`config.mk`:
```
export PLATFORM = asap7
export DESIGN_NAME = usb_fifo_sequencer
export DESIGN_NICKNAME = d
export VERILOG_FILES = /design/src/rtl/usb_seq_pkg.sv /design/src/rtl/usb_strobe_timer.sv /design/src/rtl/usb_fifo_sequencer.sv
export SDC_FILE = /design/constraint.sdc
export NUM_CORES = 1
export LEC_CHECK = 0
export BUFFER_PORTS_ARGS = -buffer_cell BUFx2_ASAP7_75t_R
export CORE_ASPECT_RATIO = 0.75
export CORE_UTILIZATION = 55
export CORNER = TC
export DETAILED_ROUTE_END_ITERATION = 10
export PLACE_DENSITY = 0.81
export SKIP_LAST_GASP = 1
export SLEW_MARGIN = 25
export SYNTH_ARGS = -nofsm -noshare
export SYNTH_HDL_FRONTEND = slang
export SYNTH_SLANG_ARGS = --single-unit
```
`constraint.sdc`:
```
# times in ps, capacitances in fF
create_clock -name clk -period 320 [get_ports clk]
set_input_delay 16 -clock clk [delete_from_list [all_inputs] [get_ports clk]]
set_output_delay 16 -clock clk [all_outputs]
set_load 1 [all_outputs]
```
`src/rtl/usb_seq_pkg.sv`:
```
// Shared definitions for the FT245-style USB FIFO sequencer.
//   - seq_state_e : 4-bit FSM state encoding, also exported on state_out
//   - TAG_W, FIFO_DATA_W : report byte layout and FIFO bus width
//   - cnt_width() : width of the shared strobe/recovery down-counter
package usb_seq_pkg;

  localparam int TAG_W       = 4;
  localparam int FIFO_DATA_W = 8;

  typedef enum logic [3:0] {
    S_IDLE       = 4'd0,
    S_RD_STROBE  = 4'd1,
    S_RD_RECOVER = 4'd2,
    S_WR_WAIT    = 4'd3,
    S_WR_SETUP   = 4'd4,
    S_WR_STROBE  = 4'd5,
    S_WR_HOLD    = 4'd6,
    S_DONE       = 4'd7
  } seq_state_e;

  // The counter is loaded with (cycles - 1), so it must hold max-1.
  function automatic int cnt_width(input int a, input int b, input int c);
    int m;
    m = a;
    if (b > m) m = b;
    if (c > m) m = c;
    return (m <= 2) ? 1 : $clog2(m);
  endfunction

endpackage

```
`src/rtl/usb_strobe_timer.sv`:
```
// Loadable down-counter timing the multi-cycle sequencer states.
//   clk, reset_n : clock, asynchronous active-low reset
//   load_i       : load load_val_i this cycle (takes priority over counting)
//   load_val_i   : value loaded; a state lasting N cycles loads N-1
//   expired_o    : counter is zero, i.e. this is the last cycle of the state
module usb_strobe_timer #(
  parameter int CNT_W = 2
) (
  input  logic             clk,
  input  logic             reset_n,
  input  logic             load_i,
  input  logic [CNT_W-1:0] load_val_i,
  output logic             expired_o
);

  logic [CNT_W-1:0] cnt_q;

  // NOTE: sequential state is always updated with non-blocking assignments so
  // every register samples pre-edge values, independent of block ordering.
  always_ff @(posedge clk or negedge reset_n) begin
    if (!reset_n) begin
      cnt_q <= '0;
    end else if (load_i) begin
      cnt_q <= load_val_i;
    end else if (cnt_q != '0) begin
      cnt_q <= cnt_q - 1'b1;
    end
  end

  assign expired_o = (cnt_q == '0);

endmodule

```
`src/rtl/usb_fifo_sequencer.sv`:
```
// Sequencer for an FT245-style parallel USB FIFO.
//   Host->cube : reads one byte (rxf_n/rd_n) into cmd_data, handed to the
//                command decoder with cmd_valid/cmd_ready; no new read while
//                a byte is unconsumed.
//   Cube->host : on report_request, snapshots report_data and writes
//                NUM_GROUPS bytes {tag=k+1, group k} (txe_n/wr_n), then
//                pulses report_done.
//   All FIFO-side outputs (rd_n, wr_n, data_out, data_out_enable) are registers.
//   busy / state_out expose the FSM state for status and debug.
module usb_fifo_sequencer
  import usb_seq_pkg::*;
#(
  parameter int NUM_GROUPS    = 4,
  parameter int STROBE_CYCLES = 2,
  parameter int SETUP_CYCLES  = 1,
  parameter int HOLD_CYCLES   = 1
) (
  input  logic                    clk,
  input  logic                    reset_n,
  input  logic                    rxf_n,
  input  logic                    txe_n,
  input  logic [7:0]              data_in,
  output logic [7:0]              data_out,
  output logic                    data_out_enable,
  output logic                    rd_n,
  output logic                    wr_n,
  input  logic                    report_request,
  input  logic [4*NUM_GROUPS-1:0] report_data,
  output logic [7:0]              cmd_data,
  output logic                    cmd_valid,
  input  logic                    cmd_ready,
  output logic                    report_done,
  output logic                    busy,
  output logic [3:0]              state_out
);

  if (NUM_GROUPS < 1 || NUM_GROUPS > 15 || STROBE_CYCLES < 1 ||
      SETUP_CYCLES < 1 || HOLD_CYCLES < 1) begin : g_param_check
    $fatal(1, "usb_fifo_sequencer: illegal parameter set");
  end

  localparam int CNT_W = cnt_width(STROBE_CYCLES, SETUP_CYCLES, HOLD_CYCLES);
  localparam logic [CNT_W-1:0] STROBE_LD = CNT_W'(STROBE_CYCLES - 1);
  localparam logic [CNT_W-1:0] SETUP_LD  = CNT_W'(SETUP_CYCLES - 1);
  localparam logic [CNT_W-1:0] HOLD_LD   = CNT_W'(HOLD_CYCLES - 1);
  localparam logic [3:0]       LAST_K    = 4'(NUM_GROUPS - 1);

  seq_state_e                state_q;
  logic                      rd_n_q, wr_n_q, oe_q, done_q, cmd_valid_q;
  logic [FIFO_DATA_W-1:0]    data_out_q, cmd_data_q;
  logic [4*NUM_GROUPS-1:0]   snap_q;
  logic [3:0]                k_q;

  logic                      tmr_load, tmr_expired;
  logic [CNT_W-1:0]          tmr_val;

  // Report byte k: tag k+1 in the high nibble lets the host resynchronise.
  function automatic logic [7:0] report_byte(input logic [3:0] k,
                                             input logic [4*NUM_GROUPS-1:0] snap);
    logic [TAG_W-1:0] tag;
    tag = k + 4'd1;
    return {tag, snap[4*k +: 4]};
  endfunction

  usb_strobe_timer #(.CNT_W(CNT_W)) u_timer (
    .clk        (clk),
    .reset_n    (reset_n),
    .load_i     (tmr_load),
    .load_val_i (tmr_val),
    .expired_o  (tmr_expired)
  );

  // Timer reload on entry to each timed state; conditions mirror the FSM
  // transitions below.
  always_comb begin
    // NOTE: defaults first so no path leaves a signal unassigned (no latch).
    tmr_load = 1'b0;
    tmr_val  = '0;
    case (state_q)
      S_IDLE: begin
        if (!report_request && !rxf_n && !cmd_valid_q) begin
          tmr_load = 1'b1;
          tmr_val  = STROBE_LD;
        end
      end
      S_RD_STROBE: begin
        tmr_load = tmr_expired;
        tmr_val  = HOLD_LD;
      end
      S_WR_WAIT: begin
        tmr_load = !txe_n;
        tmr_val  = SETUP_LD;
      end
      S_WR_SETUP: begin
        tmr_load = tmr_expired;
        tmr_val  = STROBE_LD;
      end
      S_WR_STROBE: begin
        tmr_load = tmr_expired;
        tmr_val  = HOLD_LD;
      end
      default: ;
    endcase
  end

  always_ff @(posedge clk or negedge reset_n) begin
    if (!reset_n) begin
      state_q     <= S_IDLE;
      rd_n_q      <= 1'b1;
      wr_n_q      <= 1'b1;
      oe_q        <= 1'b0;
      done_q      <= 1'b0;
      data_out_q  <= '0;
      cmd_data_q  <= '0;
      cmd_valid_q <= 1'b0;
      snap_q      <= '0;
      k_q         <= '0;
    end else begin
      done_q <= 1'b0;
      // A capture can only start with cmd_valid low, so clear and set never
      // collide.
      if (cmd_valid_q && cmd_ready) cmd_valid_q <= 1'b0;

      case (state_q)
        S_IDLE: begin
          if (report_request) begin
            state_q    <= S_WR_WAIT;
            snap_q     <= report_data;
            k_q        <= '0;
            data_out_q <= report_byte(4'd0, report_data);
            oe_q       <= 1'b1;
          end else if (!rxf_n && !cmd_valid_q) begin
            state_q <= S_RD_STROBE;
            rd_n_q  <= 1'b0;
          end
        end
        S_RD_STROBE: begin
          if (tmr_expired) begin
            cmd_data_q  <= data_in;
            cmd_valid_q <= 1'b1;
            rd_n_q      <= 1'b1;
            state_q     <= S_RD_RECOVER;
          end
        end
        S_RD_RECOVER: begin
          if (tmr_expired) state_q <= S_IDLE;
        end
        S_WR_WAIT: begin
          if (!txe_n) state_q <= S_WR_SETUP;
        end
        S_WR_SETUP: begin
          if (tmr_expired) begin
            wr_n_q  <= 1'b0;
            state_q <= S_WR_STROBE;
          end
        end
        S_WR_STROBE: begin
          if (tmr_expired) begin
            wr_n_q  <= 1'b1;
            state_q <= S_WR_HOLD;
          end
        end
        S_WR_HOLD: begin
          if (tmr_expired) begin
            if (k_q == LAST_K) begin
              oe_q    <= 1'b0;
              done_q  <= 1'b1;
              state_q <= S_DONE;
            end else begin
              k_q        <= k_q + 4'd1;
              data_out_q <= report_byte(k_q + 4'd1, snap_q);
              state_q    <= S_WR_WAIT;
            end
          end
        end
        S_DONE: begin
          state_q <= S_IDLE;
        end
        default: begin
          state_q <= S_IDLE;
        end
      endcase
    end
  end

  assign data_out        = data_out_q;
  assign data_out_enable = oe_q;
  assign rd_n            = rd_n_q;
  assign wr_n            = wr_n_q;
  assign cmd_data        = cmd_data_q;
  assign cmd_valid       = cmd_valid_q;
  assign report_done     = done_q;
  assign busy            = (state_q != S_IDLE);
  assign state_out       = state_q;

endmodule

```
# Word-level counts from Yosys, hierarchy flattened
# Cells that the tools add are included.
# classes
n_addsub	3
eq_ne	19
shift	1
n_mux	39
n_bitwise	1
reduce_logical	21
# ops
cell	n
two-way mux 4 bit	11
one-hot mux 4 bit (7 select lines)	1
two-way mux 8 bit	3
inequality test 2 bit (second input constant)	11
two-way mux 1 bit	16
one-hot mux 8 bit (2 select lines)	1
variable part select 16 x 7 -> 4 bit	1
== test 4 x 2 -> 1 bit (second input constant)	3
== test 4 x 3 -> 1 bit (second input constant)	3
AND reduction 4 bit	3
adder 4 x 1 -> 4 bit (second input constant)	2
one-hot mux 1 bit (2 select lines)	4
one-hot mux 4 bit (2 select lines)	1
AND reduction 7 bit	1
nonzero test 2 bit	3
== test 4 x 1 -> 1 bit (second input constant)	1
logical AND 1 bit	4
logical NOT 1 bit	4
logical NOT 4 bit	1
AND reduction 2 bit	2
nonzero test 4 bit	1
two-way mux 3 bit	1
inequality test 3 bit (second input constant)	1
one-hot mux 1 bit (3 select lines)	1
other kinds (4)	4
# totals
regBits	46
input_bits	30
output_inout_bits	26
elab_cells	95

# Longest topological paths before layout
# logic_depth
ltp_word	6
mapped_depth	8
ltp_nobuf	5

# Modules after synthesis
# From an unflattened synthesis, not the netlist that was laid out.
# hier_totals
hier_cells	251
hier_area_um2	36.188
# by_module_without_submodules
mod	instances	cells_per_inst	area_per_inst_um2	seq_area_each_um2
usb_fifo_sequencer	1	248	35.619	16.680
usb_strobe_timer	1	3	0.569	0.379

# Least setup slack after synthesis
# OpenSTA, ideal clock, no wires.
# synth_timing
path_kind	reg-to-reg
startpoint	register state_q[2], in the netlist state_out[2]
endpoint	register data_out_q[0], in the netlist data_out[0]
setup_ps	18.8
t_arrival_ps	238.5
required_time_ps	301.2
path_slack_ps	62.7
path_stages_with_launch	7
path_buffers	2
synth_period_minus_slack_ps	257.3
cell_sequence	DFFASRHQNx1 > BUFx3 > OR4x1 > OA21x2 > BUFx6f > NAND2x1 > OA21x2
# synth_via
elab_chain_len	3
elab_cells_between_ends	8
classes_between	eq/ne: 4; mux: 1; reduce/logical: 3
# synth_lines
item	line_no	rtl
start: declaration	usb_fifo_sequencer.sv:48	seq_state_e state_q;
start signal: assignment	usb_fifo_sequencer.sv:108	state_q <= S_IDLE;
start signal: assignment	usb_fifo_sequencer.sv:127	state_q <= S_WR_WAIT;
start signal: assignment	usb_fifo_sequencer.sv:133	state_q <= S_RD_STROBE;
== test 4 x 3 -> 1 bit or logical NOT 4 bit (tied branches)	usb_fifo_sequencer.sv:124	case (state_q)
inequality test 2 bit (no line) or nonzero test 2 bit (tied branches)	-	
AND reduction 4 bit (no line)	-	
end signal: assignment	usb_fifo_sequencer.sv:130	data_out_q <= report_byte(4'd0, report_data);
end signal: assignment	usb_fifo_sequencer.sv:171	data_out_q <= report_byte(k_q + 4'd1, snap_q);
end: declaration	usb_fifo_sequencer.sv:50	logic [FIFO_DATA_W-1:0] data_out_q, cmd_data_q;
# Parallel ways exist; a longest one is shown, timed or not.
# A chain may end at the register's enable or synchronous reset.

# Final worst setup path
# layout_timing
startpoint	register state_q[0], in the netlist state_out[0]
endpoint	register data_out_q[1], in the netlist data_out[1]
# The elaborated chain is that of the path after synthesis.

==> flow_results.org <==
** Outcome
- Status :: completed

** Worst setup path
- Of all nets on the critical path, the largest fanout is 16.
- Delay of the slowest critical-path stage :: 96 ps
- The number of buffers and inverters on the critical path is 1.
- The worst setup path is launched from a register.
- Data arrival at the endpoint of the critical path :: 321 ps
- By startpoint and endpoint, the worst setup path is classified as reg -> reg.
- STA puts the critical path data required time at 360 ps.
- By instance count, the cell type seen most on the critical path is OA21x2.
- Critical Path Slowest Stage Cell :: DFFASRHQNx1
- CP cell instances :: INVx4 > OR4x1 > OA21x2 > NAND2x1 > OA21x2
- Kind of capture point of the worst setup path :: register
- The kind of cell with the highest combined delay along the critical path is flip-flops.

** STA
- The max-slew violation total from the final report came to 0.
- # setup viols final :: 0
- Setup_tns :: 0 ps
- Final Hold Slack :: 2.34 ps
- For this run, the top clock speed supported by timing is 3.56 GHz.
- Largest clock skew in the final design :: 4.93 ps
- Pin slew with the least headroom to its limit :: 206 ps
- In this run the tightest slew margin relative to its limit is 35.8%.
- RSZ-0062 raised after global routing :: false
- In the finished design, the share of the clock period the worst path needs comes to 87.8%.
- Total count of hold-check failures in the final report :: 0
- The worst path needs 281 ps of the cycle, external delays included.

** Synthesis
- After synthesis, the largest area contributor takes up 49.7% of total cell area.
- After synthesis, the netlist uses 31 different library cells.
- Post-synthesis cell type with the largest combined area :: DFFASRHQNx1
- For this run, the number of Yosys warnings is 1.
- After synthesis the netlist holds a flip-flop and latch count of 45.
- Main area contributors after synthesis :: DFFASRHQNx1, AO21x1, INVx1, NAND2x1, OA21x2
- Cells after Synth :: 247
- Of the synthesized area, sequential elements account for 49.7%.
- Mean instance size in the synthesized netlist :: 0.139 um2
- Mapped Area :: 34.3 um2

** Power
- For this design the static power due to leakage is 0.0305 uW.
- IR analysis of the VDD net gives a maximum drop of 4560 uV.
- Power per standard cell area :: 18300 nW/um2

** Die
- The die covers 98.3 um2.
- The die is 8.84 um tall.
- Count of boundary I/O pins :: 56
- Core Box Area :: 61.2 um2
- After floorplanning, the core was divided into 25 placement rows.
- The die is 11.1 um wide.
- Effective utilization at floorplan :: 56.0%

** CTS
- Max clock buf depth :: 2
- Clock tree from TritonCTS :: built
- CTS saw 45 sinks.
- Clock root buffer :: BUFx2
- CTS resizes :: 0
- Worst skew pair latency :: 54 ps
- Number of levels in the clock H-tree :: 2
- CTS clock-pin slew for the worst setup and hold paths :: 40 ps
- Number of buffers created by CTS :: 5

** Cells and area
- 0 antenna diodes ended up in the layout.
- Finished Layout Cells :: 435
- Relative to the synthesized area, the layout overhead comes to 29.5%.
- The finished cells cover 44.4 um2.
- Leaving out fill and tap cells, the most frequent cell in the layout is BUFx2.
- The top cell types in the final layout, fill and taps aside, are BUFx2, DFFASRHQNx1, TIEHIx1, AO21x1, INVx1.
- In the final layout, the share of cells above drive strength 1 is 38.2%.
- Final cell utilization of the core :: 72.5%
- Layout net count :: 414

** Placed design
- Including well taps, the total number of placed cells is 386.
- Dpl hpwl :: 458 um
- Placed standard-cell area :: 40.7 um2
- RePlAce Congestion :: 0.558
- During placement, the flow inserted port buffers numbering 54.

** Detailed routing
- Count of unresolved DRC violations after routing :: 0
- Post-route M2 wirelength :: 240 um
- The pre-antenna-repair detailed-routing pass consisted of 4 iterations.
- In this run the top signal layer used is M5.
- M3 routed WL :: 318 um
- Detailed routing placed a total of 68 um of wire on M4.
- Via count of the routed design :: 2673
- Using the TritonRoute via totals, the vias-per-cell ratio works out to 6.14.
- Summed over all layers, the routed wires come to 656 um.
- In this run, the number of DRC markers left after iteration 0 of detailed routing was 92.
- The detail route stage leaves a number of antenna-violating nets equal to 0.
- Dividing the detail-routed wire length by the instance count gives 1.51 um.

** Min path
- The worst hold path belongs to the class in -> reg.

** Global routing
- Global-route wire length before repair :: 1.11 mm
- Global routing used 8.62% of the available tracks.
- Pin count of the biggest net entering global routing :: 46
- Total gr overflow :: 0
- Vias in the first global route :: 2600

** Flow run
- Max-capacitance violation count :: 0
[per-layer routing]
layer  vias up  track usage (%)
M3         177             17.5
M2        1411             18.8
M1        1039                -
M7           -                0
M5           0             2.61
M4          46             3.17
M6           0                0
[logic make-up after synthesis]
| kind of cell | count (synthesis) | synth area share (%) |
|---|---|---|
| buffers and inverters | 56 | 9.78 |
| AO/OA/AOI/OAI | 74 | 21.5 |
| AND/OR/NAND/NOR | 69 | 18.3 |
| other | 2 | 0.255 |
| XOR/XNOR | 1 | 0.468 |
| flip-flops | 45 | 49.7 |
[flip-flops by register name, summed over array words and instances (netlist names)]
name / count
state_out: 3
u_timer.cnt_q: 1
snap_q: 16
data_out_enable: 1
report_done: 1
wr_n: 1
cmd_data: 8
rd_n: 1
k_q: 4
data_out: 8
cmd_valid: 1
[worst register-to-register path: stages, from the launching register on]
cell,delay [ps]
DFFASRHQNx1,96
INVx4,18
OR4x1,51
OA21x2,54
NAND2x1,23
OA21x2,24
[synthesized netlist by cell type]
| library cell | instances |
|---|---|
| DFFASRHQNx1 | 45 |
| AO21x1 | 40 |
| INVx1 | 36 |
| NAND2x1 | 18 |
| AND3x1 | 13 |
| NOR2x1 | 13 |
| OA21x2 | 12 |
| AND2x2 | 10 |
| BUFx2 | 8 |
| OA211x2 | 8 |
| OAI21x1 | 5 |
| OR3x1 | 5 |
| BUFx3 | 4 |
| OR4x1 | 4 |
| AO32x1 | 3 |
| AOI21x1 | 3 |
| BUFx6f | 3 |
| AND4x1 | 2 |
| INVx2 | 2 |
| INVx4 | 2 |
| AND3x2 | 1 |
| AND5x1 | 1 |
| AO22x1 | 1 |
| AO22x2 | 1 |
| BUFx4f | 1 |
| NAND3x1 | 1 |
| OAI22x1 | 1 |
| OR5x1 | 1 |
| TIEHIx1 | 1 |
| TIELOx1 | 1 |
| XOR2x2 | 1 |
[final cells by class]
class | instances | area [um2]
sequential | 45 | 17.1
clock inverter | 1 | 0.0729
multi-input combinational | 144 | 13.8
timing repair buffer | 102 | 7.54
tap | 50 | 1.46
fill | 333 | 16.8
tie | 46 | 2.01
inverter | 40 | 1.87
clock buffer | 7 | 0.612
[power breakdown]
| group | switching [uW] | internal [uW] | total, uW |
|---|---|---|---|
| Combinational | 213 | 213 | 426 |
| Sequential | 50.0 | 256 | 306 |
| Clock | 51.8 | 30.8 | 82.6 |
[through the flow]
stage,worst slack [ps],total power (uW)
after floorplan,62.7,654
after global placement,54.7,719
after detailed placement,50.2,724
after CTS,41.3,815
after global routing,31.8,847
final,39.1,815
[timing repair]
item / in CTS / in global routing
hold buffers: 40 / 1
endpoints found under the hold margin: 48 / 1
setup buffers: 0 / 0
[worst paths after layout]
check                                        to  depth (start not counted)       startpoint  slack [ps]
worst min register to register  data_out_enable                          1  data_out_enable          56
worst max-delay path                data_out[1]                          5     state_out[0]          39
min in group asynchronous           data_out[6]                          2          reset_n           4
worst min-delay path                cmd_data[6]                          4       data_in[6]           2
worst max register to register      data_out[1]                          5     state_out[0]          39
max in group asynchronous                  rd_n                          2          reset_n         222
(Power assumes the default switching activity.)
